$ cat config.mk
export PLATFORM = asap7
export DESIGN_NAME = mbt_frame_scheduler
export DESIGN_NICKNAME = d
export VERILOG_FILES = /design/src/rtl/mbt_frame_scheduler.sv
export SDC_FILE = /design/constraint.sdc
export NUM_CORES = 1
export LEC_CHECK = 0
export BUFFER_PORTS_ARGS = -buffer_cell BUFx2_ASAP7_75t_R
export CAP_MARGIN = 20
export CORE_MARGIN = 1.2
export CORE_UTILIZATION = 58
export CORNER = BC
export DETAILED_ROUTE_END_ITERATION = 10
export PLACE_DENSITY = 0.87
export SETUP_SLACK_MARGIN = 40.0
export SLEW_MARGIN = 20
export SYNTH_ARGS = -nofsm -noshare
export SYNTH_HDL_FRONTEND = slang
export SYNTH_SLANG_ARGS = --single-unit
$ cat constraint.sdc
# times in ps, capacitances in fF
create_clock -name clk_fast -period 300 [get_ports clk_fast]
set_input_delay 60 -clock clk_fast [delete_from_list [all_inputs] [get_ports clk_fast]]
set_output_delay 60 -clock clk_fast [all_outputs]
set_load 5 [all_outputs]
$ cat src/rtl/mbt_frame_scheduler.sv
// Frame sequencer for the four-lane Mandelbrot ALU: walks the pixel grid in 4-pixel batches,
// pulses clear/start to the ALU quartet, gathers lane valids and issues one BRAM word write per batch.
module mbt_frame_scheduler #(
  parameter int H_RES    = 320,
  parameter int V_RES    = 240,
  parameter int MAX_WAIT = 1023
) (
  input  logic        clk_fast,
  input  logic        rst,
  input  logic        frame_req,
  input  logic [15:0] x_min_in,
  input  logic [15:0] y_max_in,
  input  logic [1:0]  zoom_in,
  input  logic        abort,
  output logic [15:0] x_min,
  output logic [15:0] y_max,
  output logic [1:0]  zoom_level,
  output logic [15:0] i_x,
  output logic [15:0] i_y,
  output logic        alu_rst,
  output logic        alu_start,
  input  logic [3:0]  alu_valid,
  output logic [3:0]  wea,
  output logic [16:0] addr,
  output logic        busy,
  output logic        frame_done,
  output logic        timeout_err
);

  localparam int CNT_W = (MAX_WAIT > 1) ? $clog2(MAX_WAIT) : 1;
  localparam logic [CNT_W-1:0] CNT_LAST = CNT_W'(MAX_WAIT - 1);
  localparam logic [15:0]      X_LAST   = 16'(H_RES - 4);
  localparam logic [15:0]      Y_LAST   = 16'(V_RES - 1);

  typedef enum logic [2:0] {
    S_IDLE,
    S_CLEAR,
    S_START,
    S_WAIT,
    S_WRITE,
    S_DONE
  } state_t;

  state_t           state_q;
  logic [15:0]      x_min_q, y_max_q;
  logic [1:0]       zoom_q;
  logic [15:0]      sh_x_min_q, sh_y_max_q;
  logic [1:0]       sh_zoom_q;
  logic             pend_q;
  logic [15:0]      i_x_q, i_y_q;
  logic [16:0]      addr_q;
  logic [3:0]       mask_q;
  logic [CNT_W-1:0] cnt_q;
  logic             alu_rst_q, alu_start_q, busy_q, frame_done_q, timeout_q;
  logic [3:0]       wea_q;

  logic [15:0] i_x_d, i_y_d;
  logic [16:0] addr_d;
  logic        lanes_done, wait_expired, last_batch;

  // Next batch position: raster order, word address advances in lock-step.
  always_comb begin
    i_x_d  = i_x_q + 16'd4;
    i_y_d  = i_y_q;
    addr_d = addr_q + 17'd1;
    if (i_x_q == X_LAST) begin
      i_x_d = 16'd0;
      i_y_d = i_y_q + 16'd1;
    end
  end

  assign lanes_done   = ((mask_q | alu_valid) == 4'hF);
  assign wait_expired = (cnt_q == CNT_LAST);
  assign last_batch   = (i_x_q == X_LAST) && (i_y_q == Y_LAST);

  always_ff @(posedge clk_fast or negedge rst) begin
    if (!rst) begin
      state_q      <= S_IDLE;
      x_min_q      <= '0;
      y_max_q      <= '0;
      zoom_q       <= '0;
      sh_x_min_q   <= '0;
      sh_y_max_q   <= '0;
      sh_zoom_q    <= '0;
      pend_q       <= 1'b0;
      i_x_q        <= '0;
      i_y_q        <= '0;
      addr_q       <= '0;
      mask_q       <= '0;
      cnt_q        <= '0;
      alu_rst_q    <= 1'b0;
      alu_start_q  <= 1'b0;
      busy_q       <= 1'b0;
      frame_done_q <= 1'b0;
      timeout_q    <= 1'b0;
      wea_q        <= '0;
    end else begin
      alu_rst_q    <= 1'b0;
      alu_start_q  <= 1'b0;
      frame_done_q <= 1'b0;
      wea_q        <= '0;

      // A request arriving mid-frame is parked; the newest one overwrites older ones.
      if (frame_req && (state_q != S_IDLE)) begin
        sh_x_min_q <= x_min_in;
        sh_y_max_q <= y_max_in;
        sh_zoom_q  <= zoom_in;
        pend_q     <= 1'b1;
      end

      if (abort && (state_q != S_IDLE)) begin
        state_q   <= S_IDLE;
        alu_rst_q <= 1'b1;
        busy_q    <= 1'b0;
        pend_q    <= 1'b0;
      end else begin
        case (state_q)
          S_IDLE: begin
            if (frame_req || pend_q) begin
              if (frame_req) begin
                x_min_q <= x_min_in;
                y_max_q <= y_max_in;
                zoom_q  <= zoom_in;
              end else begin
                x_min_q <= sh_x_min_q;
                y_max_q <= sh_y_max_q;
                zoom_q  <= sh_zoom_q;
              end
              i_x_q     <= '0;
              i_y_q     <= '0;
              addr_q    <= '0;
              timeout_q <= 1'b0;
              pend_q    <= 1'b0;
              busy_q    <= 1'b1;
              alu_rst_q <= 1'b1;
              state_q   <= S_CLEAR;
            end
          end
          S_CLEAR: begin
            alu_start_q <= 1'b1;
            state_q     <= S_START;
          end
          S_START: begin
            mask_q  <= '0;
            cnt_q   <= '0;
            state_q <= S_WAIT;
          end
          S_WAIT: begin
            mask_q <= mask_q | alu_valid;
            if (lanes_done) begin
              wea_q   <= 4'hF;
              state_q <= S_WRITE;
            end else if (wait_expired) begin
              timeout_q <= 1'b1;
              wea_q     <= 4'hF;
              state_q   <= S_WRITE;
            end else begin
              cnt_q <= cnt_q + 1'b1;
            end
          end
          S_WRITE: begin
            if (last_batch) begin
              frame_done_q <= 1'b1;
              state_q      <= S_DONE;
            end else begin
              i_x_q     <= i_x_d;
              i_y_q     <= i_y_d;
              addr_q    <= addr_d;
              alu_rst_q <= 1'b1;
              state_q   <= S_CLEAR;
            end
          end
          S_DONE: begin
            busy_q  <= 1'b0;
            state_q <= S_IDLE;
          end
          default: begin
            busy_q  <= 1'b0;
            state_q <= S_IDLE;
          end
        endcase
      end
    end
  end

  assign x_min       = x_min_q;
  assign y_max       = y_max_q;
  assign zoom_level  = zoom_q;
  assign i_x         = i_x_q;
  assign i_y         = i_y_q;
  assign addr        = addr_q;
  assign alu_rst     = alu_rst_q;
  assign alu_start   = alu_start_q;
  assign wea         = wea_q;
  assign busy        = busy_q;
  assign frame_done  = frame_done_q;
  assign timeout_err = timeout_q;

endmodule

After elaboration in Yosys (flattened, before gate mapping):

Cells that the tools add are included.

* reduce and logical (&&, ||, !) cells: 18
* muxes and demuxes: 47
* equality and inequality tests: 17
* bitwise gates (word level): 2
* add/sub/neg operators: 4

Operators by type and width (count)
* $mux 16: 7
* $pmux 16 s2: 2
* $mux 17: 2
* $pmux 17 s2: 1
* $mux 10: 2
* $pmux 10 s2: 1
* $add 17x1->17 const B: 1
* $mux 1: 17
* $add 16x1->16 const B: 1
* $add 16x3->16 const B: 1
* $eq 16x8->1 const B: 1
* $eq 16x9->1 const B: 1
* $mux 4: 4
* $mux 3: 5
* $pmux 3 s5: 1
* $ne 2x2->1 const B: 6
* $add 10x1->10 const B: 1
* $eq 10x10->1 const B: 1
* $reduce_and 5->1: 2
* $pmux 4 s2: 1
* $reduce_and 4->1: 2
* $eq 3x2->1 const B: 2
* $pmux 1 s2: 3
* $reduce_and 2->1: 3
* 16 further kinds: 20

* output and inout port bits: 92
* bits of input ports: 42
* bits in registers: 144

Longest topological paths before layout:

Gate-level depths: netlist of run 1.

* depth in word-level cells: 6
* gate-level depth with buffers: 9
* gate-level depth less buffers: 6

Worst setup path after synthesis of run 1:

OpenSTA, ideal clock, no wires.

* path type: register to register
* start point: reg i_y_q[3], in the netlist i_y[3]
* end point: reg i_y_q[15], in the netlist i_y[15]
* arrival time: 249.8 ps
* slack: 44.5 ps
* required time: 294.3 ps
* cell stages (with the launch flop): 7
* cells stage by stage: DFFASRHQNx1 -> OR4x2 -> OR5x1 -> OR4x2 -> OR3x2 -> OA211x2 -> AO221x2

* word-level cells in the longest chain between the ends: 4
* elaborated cells between the ends (all ways): 8
* those cells by class: 1 x add/sub; 2 x eq/ne; 3 x mux; 2 x reduce/logical

Ends and longest elaborated chain
* from (decl): line 50 `logic [15:0] i_x_q, i_y_q;`
* from (signal assigned): line 167 `i_y_q <= i_y_d;`
* $add 16x1->16 or $eq 16x8->1 (tied branches): line 68, 74
* $mux 16 or $logic_and 1x1->1 (tied branches): line 66, 74
* $mux 16 or $ne 2x2->1 (tied branches)
* $pmux 16 s2 or $reduce_and 5->1 (tied branches)

Parallel ways exist; a longest one is shown, timed or not. The select of a mux whose other input is x is not followed.
A chain may end at the register's enable or synchronous reset.

Worst setup path after layout of run 1:

* start point: reg state_q[2]
* end point: reg x_min_q[3], in the netlist x_min[3]

* word-level cells in the longest chain between the ends: 4
* elaborated cells between the ends (all ways): 5
* those cells by class: 1 x bitwise; 4 x reduce/logical

Ends and longest elaborated chain
* from (decl): line 44 `state_t state_q;`
* from (signal assigned): line 78 `state_q <= S_IDLE;`
* from (signal assigned): line 112 `state_q <= S_IDLE;`
* from (signal assigned): line 136 `state_q <= S_CLEAR;`
* $reduce_bool 3->1: line 111 `if (abort && (state_q != S_IDLE)) begin`
* $logic_and 1x1->1: line 111
* $not 1->1 (no line)
* $reduce_and 3->1 (no line) (*)
* to (signal assigned): line 121 `x_min_q <= x_min_in;`
* to (signal assigned): line 125 `x_min_q <= sh_x_min_q;`
* to (decl): line 45 `logic [15:0] x_min_q, y_max_q;`

Mark *: on every way between the ends. The rest lies on a longest branch, timed or not.

==> results of run 1 <==
[power breakdown]
part	switching (mW)	total, mW	internal [mW]
clock network	0.307	0.688	0.381
registers	0.166	1.06	0.893
logic	0.659	1.13	0.473
total	1.13	2.88	1.75
[worst min-delay path by stage]
| stage | to | slack [ps] | depth (start not counted) |
|---|---|---|---|
| after global placement | addr[16] | 38 | 1 |
| after CTS | sh_y_max_q[7] | 10 | 2 |
| after floorplan | mask_q[1] | 37 | 1 |
| after detailed placement | addr[16] | 38 | 1 |
| final | zoom_level[1] | 4 | 1 |
| after global routing | sh_zoom_q[1] | 5 | 1 |
[state kept, by name, summed over array words and instances (netlist names), 2 cells and up]
register / cells
addr: 17
cnt_q: 10
i_x: 14
i_y: 16
mask_q: 4
sh_x_min_q: 16
sh_y_max_q: 16
sh_zoom_q: 2
state_q: 3
x_min: 16
y_max: 16
zoom_level: 2
[layout by cell type, fill, tap and decap left out, drive strengths merged]
cell type,synthesis,routed
AO22,2,2
AOI21,49,49
AO32,2,2
AND5,2,2
BUF,45,173
AO21,80,80
NOR3,4,4
OR3,39,39
AND2,18,18
XOR2,4,4
NAND3,1,1
TIELO,1,2
DFFASRHQN,139,139
AND3,33,33
OR2,14,14
CKINVDC,0,1
TIEHI,1,139
NAND2,44,44
NOR2,48,48
AO221,8,8
OAI21,21,21
INV,106,117
AO31,1,1
OA22,1,1
AND4,7,7
OA211,41,41
OR4,18,18
OR5,7,7
OA21,8,8
AOI211,5,5
[worst max-delay path: cells and delay by family, from the launching register on]
family	cells	cell delay, ps
AOI/OAI and AO/OA	2	54
and+or+nand+nor	4	88
buffers and inverters	1	27
DFF	1	54
[logic make-up after synthesis]
kind of cell | count (synthesis) | share of synthesized area
buffers and inverters | 151 | 0.0743
flip-flops | 139 | 0.494
XOR/XNOR | 4 | 0.00601
AND/OR/NAND/NOR | 235 | 0.203
AO/OA/AOI/OAI | 218 | 0.222
other | 2 | 0.000819
[what timing repair did]
item,CTS,global route
pin swaps,0,1
setup buffers,4,3
endpoints found under the setup margin,22,31
hold buffers,0,0
resized for setup,1,2
[routing by layer]
layer / vias to the layer above / share of wire / global-route usage / wire length, um
M2: 4360 / 0.36 / 0.246 / 775
M3: 590 / 0.49 / 0.198 / 1070
M5: 0 / 0.041 / 0.0327 / 90
M4: 97 / 0.11 / 0.0315 / 241
M1: 2938 / - / - / -
M6: 0 / 0 / 0 / 0
M7: - / 0 / 0 / 0
[final cells by class]
type                            instances  share of cell area
Clock inverter                         12             0.00981
Sequential cell                       139               0.407
Clock buffer                           20              0.0298
Tie cell                              141              0.0477
Inverter                              106              0.0360
Timing Repair Buffer                  153              0.0906
Tap cell                               98              0.0221
Multi-Input combinational cell        457               0.357
[through the flow]
step | hold WS, ps | util | worst slack (ps)
2_1_floorplan | 36.8 | - | 44.5
3_3_place_gp | 37.6 | 0.692 | 39.3
3_5_place_dp | 38.3 | 0.692 | 35.8
4_1_cts | 10.4 | 0.722 | 39.2
5_1_grt | 5.47 | 0.724 | 41.7
6_report | 3.52 | 0.724 | 44.3
==> flow_metrics.py, run 1 <==
metrics = {
    "logic_synthesis": {
        "synth_flop_cell": "DFFASRHQNx1",
        "synth_top_cell_area_share": 0.494,
        "ys_warn_count": 1,
        "synth_seq_cells": 139,
        "yosysSeqAreaShare": 0.494,
        "synthTopCellsByArea": "DFFASRHQNx1 (49%), AO21x1 (6.6%), AOI21x1 (5.4%)",
        "synth.avg_cell_area_sq_um": 0.143,
        "synth.cell_area_sq_um": 107,
        "synth_commonest_cells": "DFFASRHQNx1 (139), INVx1 (105), AO21x1 (80), AOI21x1 (49), NOR2x1 (48)",
        "synth_cell_types": 34,
        "ys_async_sr_fraction": 1.00,
        "yosysMostFrequentCell": "DFFASRHQNx1",
        "yosys.area.top_type": "DFFASRHQNx1",
        "synth_cells": 749,
    },
    "clock_network": {
        "cts_max_level": 4,
        "clk_pin_slew_ps": 13,
        "clock-sinks": 139,
        "cts_tree": "done",
        "clockBufferDepth": 2,
        "cts_buffers": 17,
        "insertion_delay_ps": 63,
        "cts_root_buf": "BUFx4",
    },
    "sta": {
        "worstMarginPinSlew_ps": 165,
        "slew_headroom": 0.485,
        "setup_viol": 0,
        "fmax_mhz": 3910,
        "period_minus_slack_ps": 256,
        "period_share": 0.852,
        "fin_worst_skew_ps": 5.32,
        "rsz0062_at_grt": "false",
        "final.setup.tns_ps": 0,
        "hold_viol_final": 0,
        "drv_slew": 0,
    },
    "layout": {
        "regArea_sq_um": 52.7,
        "final_area_sq_um": 129,
        "multi_input_area_sq_um": 46.1,
        "drive_above_1_share": 0.276,
        "num-fill-cells": 895,
        "final_cell_count_no_fill": 1126,
        "syn2layout_area_growth_pct": 21.2,
        "final_nets": 1057,
        "diodes": 0,
    },
    "setup_path": {
        "cp_data_arrival_time_ps": 301,
        "cp.required_ps": 345,
        "path_cells": "NAND3x1 > AND2x2 > OR3x2 > NOR2x1 > BUFx3 > OA211x2 > AOI21x1",
        "crit_path_max_incr_delay_ps": 54,
        "end_kind": "flop",
        "critPathCapture": "x_min[3]",
        "r2r_start": "state_q[2]",
        "critPathKind": "flop to flop",
        "rrSetupSlack_ps": 44,
        "crit_path_top_delay_cell": "DFFASRHQNx1",
        "crit_fanout": 37,
        "crit_start": "state_q[2]",
        "r2r_end": "x_min[3]",
        "rr_worst_depth": 7,
        "worst_setup_path_start_kind": "flop",
    },
    "floorplan": {
        "ios": 134,
        "die_y_um": 16.0,
        "start_util": 0.598,
        "dieArea_sq_um": 255,
        "core_sq_um": 179,
        "die_x_um": 16.0,
        "fp-row-count": 49,
    },
    "power_and_ir_drop": {
        "power_mw": 2.88,
        "worst_ir_drop_vdd_uv": 6440,
        "leakage_nw": 63.7,
        "p_per_area_nw_per_um2": 22300,
    },
    "global_route": {
        "grt_pass1_wl_mm": 3.55,
        "grtUsageTotal": 0.103,
        "grt_pass1_vias": 7180,
        "grt_max_degree": 71,
        "overflow": 0,
    },
    "placed_design": {
        "placed_cells": 1087,
        "postPlaceCellArea_sq_um": 124,
        "gp_congestion": 0.583,
        "port_buffers": 131,
        "place_hpwl_mm": 1.53,
    },
    "routing": {
        "wl_per_cell_um": 1.93,
        "vias_per_cell": 7.09,
        "wl_mm": 2.17,
        "drc": 0,
        "drt-initial-drc-count": 342,
        "drt_first_pass_iters": 4,
        "ant_nets": 0,
        "dr_total_vias": 7985,
    },
    "outcome": {
        "status": "finished clean",
    },
    "hold_path": {
        "hold_class": "input port to async pin",
    },
    "flow_run": {
        "drv_cap": 0,
    },
}
Power figures use the tool's default switching activity.
==> inputs of run 2 (changes only) <==
--- a/config.mk
+++ b/config.mk
@@ -5,11 +5,12 @@
 export SDC_FILE = /design/constraint.sdc
 export NUM_CORES = 1
 export LEC_CHECK = 0
-export BUFFER_PORTS_ARGS = -buffer_cell BUFx2_ASAP7_75t_R
+export BUFFER_PORTS_ARGS = -buffer_cell BUFx4_ASAP7_75t_R
 export CAP_MARGIN = 20
 export CORE_MARGIN = 1.2
 export CORE_UTILIZATION = 58
 export CORNER = BC
+export CTS_CLUSTER_SIZE = 28
 export DETAILED_ROUTE_END_ITERATION = 10
 export PLACE_DENSITY = 0.87
 export SETUP_SLACK_MARGIN = 40.0
==> run 2 against run 1 <==
First-iteration DRC count is 22% lower. Critical endpoint is now i_y[15]. Non-clock buffer count is 4 lower. Core utilization is 1.9 points higher. Worst hold slack better by 8.9 ps. Combinational power is 6% higher. Sequential power hardly changed. Wire length is 1.9% higher. Die area stayed put. Clock power hardly changed.
==> flow_metrics.py, run 2 (synthesis results as in run 1) <==
metrics = {
    "outcome": {
        "status": "finished clean",
    },
    "clock_network": {
        "insertion_delay_ps": 64,
        "clk_pin_slew_ps": 13,
        "cts.hold.buffers_added": 0,
        "clock-sinks": 139,
        "cts_root_buf": "BUFx4",
        "cts_buffers": 17,
        "cts_max_level": 4,
        "clockBufferDepth": 2,
        "cts_tree": "done",
    },
    "setup_path": {
        "crit_start": "i_y[0]",
        "rrSetupSlack_ps": 42,
        "cp.required_ps": 356,
        "crit_fanout": 6,
        "critPathKind": "flop to flop",
        "end_kind": "flop",
        "cp_data_arrival_time_ps": 314,
        "rr_worst_depth": 6,
        "r2r_start": "i_y[0]",
        "r2r_end": "i_y[15]",
        "cp_top_family": "simple AND/OR/NAND/NOR gates",
        "cp_common_cell": "OR4x2",
        "worst_setup_path_start_kind": "flop",
        "path_cells": "OR4x2 > OR5x1 > OR4x2 > OR3x2 > OA211x2 > AO221x2",
        "path_buf_inv": 0,
        "crit_path_top_delay_cell": "DFFASRHQNx1",
        "crit_path_max_incr_delay_ps": 53,
    },
    "placed_design": {
        "postPlaceCellArea_sq_um": 127,
        "place_hpwl_mm": 1.57,
        "port_buffers": 131,
        "placed_cells": 1084,
        "pre_cts_slack_ps": 35.3,
        "gp_congestion": 0.603,
    },
    "sta": {
        "rsz0062_at_grt": "true",
        "slew_headroom": 0.644,
        "final.setup.tns_ps": 0,
        "fin_ws_ps": 42.0,
        "worstMarginPinSlew_ps": 114,
        "drv_slew": 0,
        "period_minus_slack_ps": 258,
        "setup_viol": 0,
        "fin_hold_ws_ps": 12.4,
        "period_share": 0.860,
        "fmax_mhz": 3880,
        "fin_worst_skew_ps": 4.55,
        "hold_viol_final": 0,
    },
    "routing": {
        "drc": 0,
        "drt_first_pass_iters": 4,
        "vias_per_cell": 7.14,
        "drt-initial-drc-count": 267,
        "wl_per_cell_um": 1.97,
        "ant_nets": 0,
        "wl_mm": 2.22,
        "dr_total_vias": 8015,
    },
    "layout": {
        "drive_above_1_share": 0.273,
        "syn2layout_area_growth_pct": 24.4,
        "final_area_sq_um": 133,
        "final_nets": 1053,
        "diodes": 0,
        "num-fill-cells": 908,
        "largest_reg_flops": 17,
        "final_cell_mix": "DFFASRHQNx1 (139), TIEHIx1 (139), BUFx4 (132)",
        "final_core_util": 0.744,
        "final_cell_count_no_fill": 1122,
    },
    "power_and_ir_drop": {
        "p_switching_mw": 1.15,
        "comb_power_share": 0.407,
        "p_int_mw": 1.80,
        "power_mw": 2.95,
        "pwr-share-seq": 0.359,
        "leakage_nw": 68.0,
        "swShare": 0.389,
        "p_per_area_nw_per_um2": 22200,
        "clockPowerShare": 0.234,
        "worst_ir_drop_vdd_uv": 6980,
    },
    "floorplan": {
        "core_sq_um": 179,
        "fp-row-count": 49,
        "die_x_um": 16.0,
        "dieArea_sq_um": 255,
        "ios": 134,
        "start_util": 0.598,
        "die_y_um": 16.0,
    },
    "global_route": {
        "grtUsageTotal": 0.105,
        "grt_pass1_wl_mm": 3.60,
        "grt_max_degree": 72,
        "grt_pass1_vias": 7241,
        "overflow": 0,
    },
    "hold_path": {
        "hold_class": "input port to async pin",
    },
    "flow_run": {
        "drv_cap": 0,
    },
}
-- run 2: cell count changes in the layout (fill, tap and decap cells not counted), sizes merged --
cell | before | now
INV | 117 | 119
BUF | 173 | 167
-- run 2: power groups by stage --
stage,clock network (mW),registers (mW),logic [mW]
2_1_floorplan,0,1.05,0.938
4_1_cts,0.696,1.06,1.20
5_1_grt,0.720,1.07,1.25
6_report,0.691,1.06,1.20
3_5_place_dp,0,1.07,1.20
3_3_place_gp,0,1.07,1.18
-- run 2: layout make-up --
cell class	instances	area, sq um	share of cell area
inverters	106	4.65	0.0350
clock inverters	14	1.56	0.0117
multi-input cells	457	46.1	0.347
clock buffers	18	3.60	0.0271
flip-flops and latches	139	52.7	0.397
repair buffers	149	15.2	0.114
well taps	98	2.86	0.0215
tie cells	141	6.17	0.0464
-- run 2: worst max path at each step --
stage | to | slack, ps | cells past startpoint
2_1_floorplan | i_y[15] | 44 | 6
3_3_place_gp | i_y[15] | 39 | 6
3_5_place_dp | i_x[7] | 35 | 6
4_1_cts | cnt_q[4] | 42 | 7
5_1_grt | i_y[15] | 38 | 6
6_report | i_y[15] | 42 | 6
-- run 2: layer usage --
layer,part of all wire,track usage,vias up,routed length (um)
M6,0,0,0,0
M3,0.51,0.210,638,1120
M4,0.11,0.0309,115,241
M7,0,0,-,0
M2,0.34,0.244,4332,760
M5,0.040,0.0310,0,89
M1,-,-,2930,-
-- run 2: timing repair --
action | 4_1_cts | 5_1_grt
gates resized for setup | 1 | 1
setup endpoints to repair | 2 | 2
pin swaps | 3 | 1
setup buffers | 4 | 2
==> inputs of run 3 (changes only) <==
--- a/config.mk
+++ b/config.mk
@@ -8,11 +8,12 @@
 export BUFFER_PORTS_ARGS = -buffer_cell BUFx4_ASAP7_75t_R
 export CAP_MARGIN = 20
 export CORE_MARGIN = 1.2
-export CORE_UTILIZATION = 58
+export CORE_UTILIZATION = 60
 export CORNER = BC
+export CTS_BUF_LIST = BUFx2_ASAP7_75t_R
 export CTS_CLUSTER_SIZE = 28
 export DETAILED_ROUTE_END_ITERATION = 10
-export PLACE_DENSITY = 0.87
+export PLACE_DENSITY = 0.89
 export SETUP_SLACK_MARGIN = 40.0
 export SLEW_MARGIN = 20
 export SYNTH_ARGS = -nofsm -noshare
==> constraint.sdc (replaced) <==
# times in ps, capacitances in fF
create_clock -name clk_fast -period 310 [get_ports clk_fast]
set_input_delay 62 -clock clk_fast [delete_from_list [all_inputs] [get_ports clk_fast]]
set_output_delay 62 -clock clk_fast [all_outputs]
set_load 5 [all_outputs]
==> run 3 against run 2 <==
Critical path depth did not move. Final cell count fell by 0.53%. Non-clock buffer count fell by 4. Critical endpoint unchanged. Final area fell by 2.4%. Via count barely moved. First-iteration DRC count rose by 18%. Wire length fell by 1.2%. Sequential cell count did not move. Core utilization rose by 0.92 points. Largest power group unchanged. Clock power fell by 49%. Register-to-register slack improved by 3 ps. Fmax fell by 2.7%.
==> flow_metrics.py, run 3 (synthesis results as in run 1) <==
metrics = {
    "sta": {
        "setup_viol": 0,
        "fmax_mhz": 3770,
        "fin_worst_skew_ps": 6.77,
        "rsz0062_at_grt": "false",
        "slew_headroom": 0.571,
        "period_share": 0.856,
        "final.setup.tns_ps": 0,
        "period_minus_slack_ps": 265,
        "fin_hold_ws_ps": 12.2,
        "drv_slew": 0,
        "hold_viol_final": 0,
        "worstMarginPinSlew_ps": 137,
    },
    "routing": {
        "wl_mm": 2.19,
        "dr_total_vias": 8019,
        "drt_first_pass_iters": 4,
        "ant_nets": 0,
        "wl_per_cell_um": 1.96,
        "drt-initial-drc-count": 314,
        "drc": 0,
        "vias_per_cell": 7.19,
    },
    "clock_network": {
        "cts_tree": "done",
        "cts_root_buf": "BUFx2",
        "cts_max_level": 4,
        "cts.hold.buffers_added": 0,
        "clock-sinks": 139,
        "cts_buffers": 17,
        "clockBufferDepth": 2,
        "insertion_delay_ps": 61,
        "clk_pin_slew_ps": 29,
    },
    "layout": {
        "syn2layout_area_growth_pct": 21.4,
        "regArea_sq_um": 52.7,
        "drive_above_1_share": 0.270,
        "final_nets": 1049,
        "largest_reg_flops": 17,
        "final_core_util": 0.753,
        "multi_input_area_sq_um": 46.1,
        "diodes": 0,
        "final_cell_mix": "DFFASRHQNx1 (139), TIEHIx1 (139), BUFx4 (131)",
        "num-fill-cells": 875,
    },
    "floorplan": {
        "fp-row-count": 48,
        "start_util": 0.620,
        "ios": 134,
        "core_sq_um": 172,
        "die_x_um": 15.7,
        "dieArea_sq_um": 248,
        "die_y_um": 15.7,
    },
    "setup_path": {
        "cp.required_ps": 368,
        "crit_fanout": 6,
        "critPathKind": "flop to flop",
        "cp_data_arrival_time_ps": 323,
        "end_kind": "flop",
        "worst_setup_path_start_kind": "flop",
    },
    "placed_design": {
        "gp_congestion": 0.556,
        "port_buffers": 131,
        "place_hpwl_mm": 1.61,
    },
    "global_route": {
        "grtUsageTotal": 0.110,
        "grt_max_degree": 69,
        "overflow": 0,
        "grt_pass1_vias": 7314,
        "grt_pass1_wl_mm": 3.56,
    },
    "power_and_ir_drop": {
        "worst_ir_drop_vdd_uv": 6480,
        "p_per_area_nw_per_um2": 19600,
        "leakage_nw": 64.6,
    },
    "outcome": {
        "status": "finished clean",
    },
    "hold_path": {
        "hold_class": "input port to async pin",
    },
    "flow_run": {
        "drv_cap": 0,
    },
}
==> run 3: routing by layer <==
| layer | share of wire | wire length [um] | track usage |
|---|---|---|---|
| M7 | 0 | 0 | 0 |
| M4 | 0.11 | 247 | 0.0283 |
| M3 | 0.50 | 1100 | 0.217 |
| M6 | 0 | 0 | 0 |
| M2 | 0.34 | 749 | 0.259 |
| M5 | 0.044 | 96 | 0.0356 |
==> run 3: cell type report <==
type                    count  share of cell area
well taps                  96              0.0216
flip-flops and latches    139               0.407
clock buffers              18              0.0101
tie cells                 141              0.0476
multi-input cells         457               0.356
repair buffers            145               0.115
clock inverters            14             0.00776
inverters                 106              0.0359
==> run 3: worst paths after layout <==
path	cells after the start	startpoint	slack, ps	to
worst max-delay path	6	i_y[0]	45	i_y[15]
worst min-delay path	1	rst	12	y_max[15]
worst max register to register	6	i_y[0]	45	i_y[15]
worst min register to register	1	timeout_err	39	timeout_err
max in group asynchronous	2	rst	204	i_y[2]
min in group clk_fast	2	y_max_in[8]	15	sh_y_max_q[8]
==> run 3: where the power goes <==
part / internal [mW] / switching [mW]
Clock: 0.0997 / 0.255
Sequential: 0.858 / 0.169
Combinational: 0.524 / 0.636
Total: 1.48 / 1.06
==> run 3: what timing repair did <==
item,in CTS,in global routing
setup endpoints to repair,0,67
setup buffers,0,5
gates resized for setup,0,1
==> run 3: critical path: stages (launching register included) <==
cell and delay [ps]:
DFFASRHQNx1 57, OR4x2 43, OR5x1 41, OR4x2 39
OR3x2 31, OA211x2 24, AO221x2 25
==> run 3: per-stage QoR <==
stage | std cells | total power, mW | worst slack [ps] | cell area [sq um]
2_1_floorplan | 888 | 1.92 | 54.5 | 113
3_3_place_gp | 1079 | 2.17 | 43.3 | 127
3_5_place_dp | 1079 | 2.19 | 39.2 | 127
4_1_cts | 1111 | 2.53 | 40.1 | 129
5_1_grt | 1116 | 2.63 | 39.9 | 130
6_report | 1116 | 2.54 | 44.8 | 130
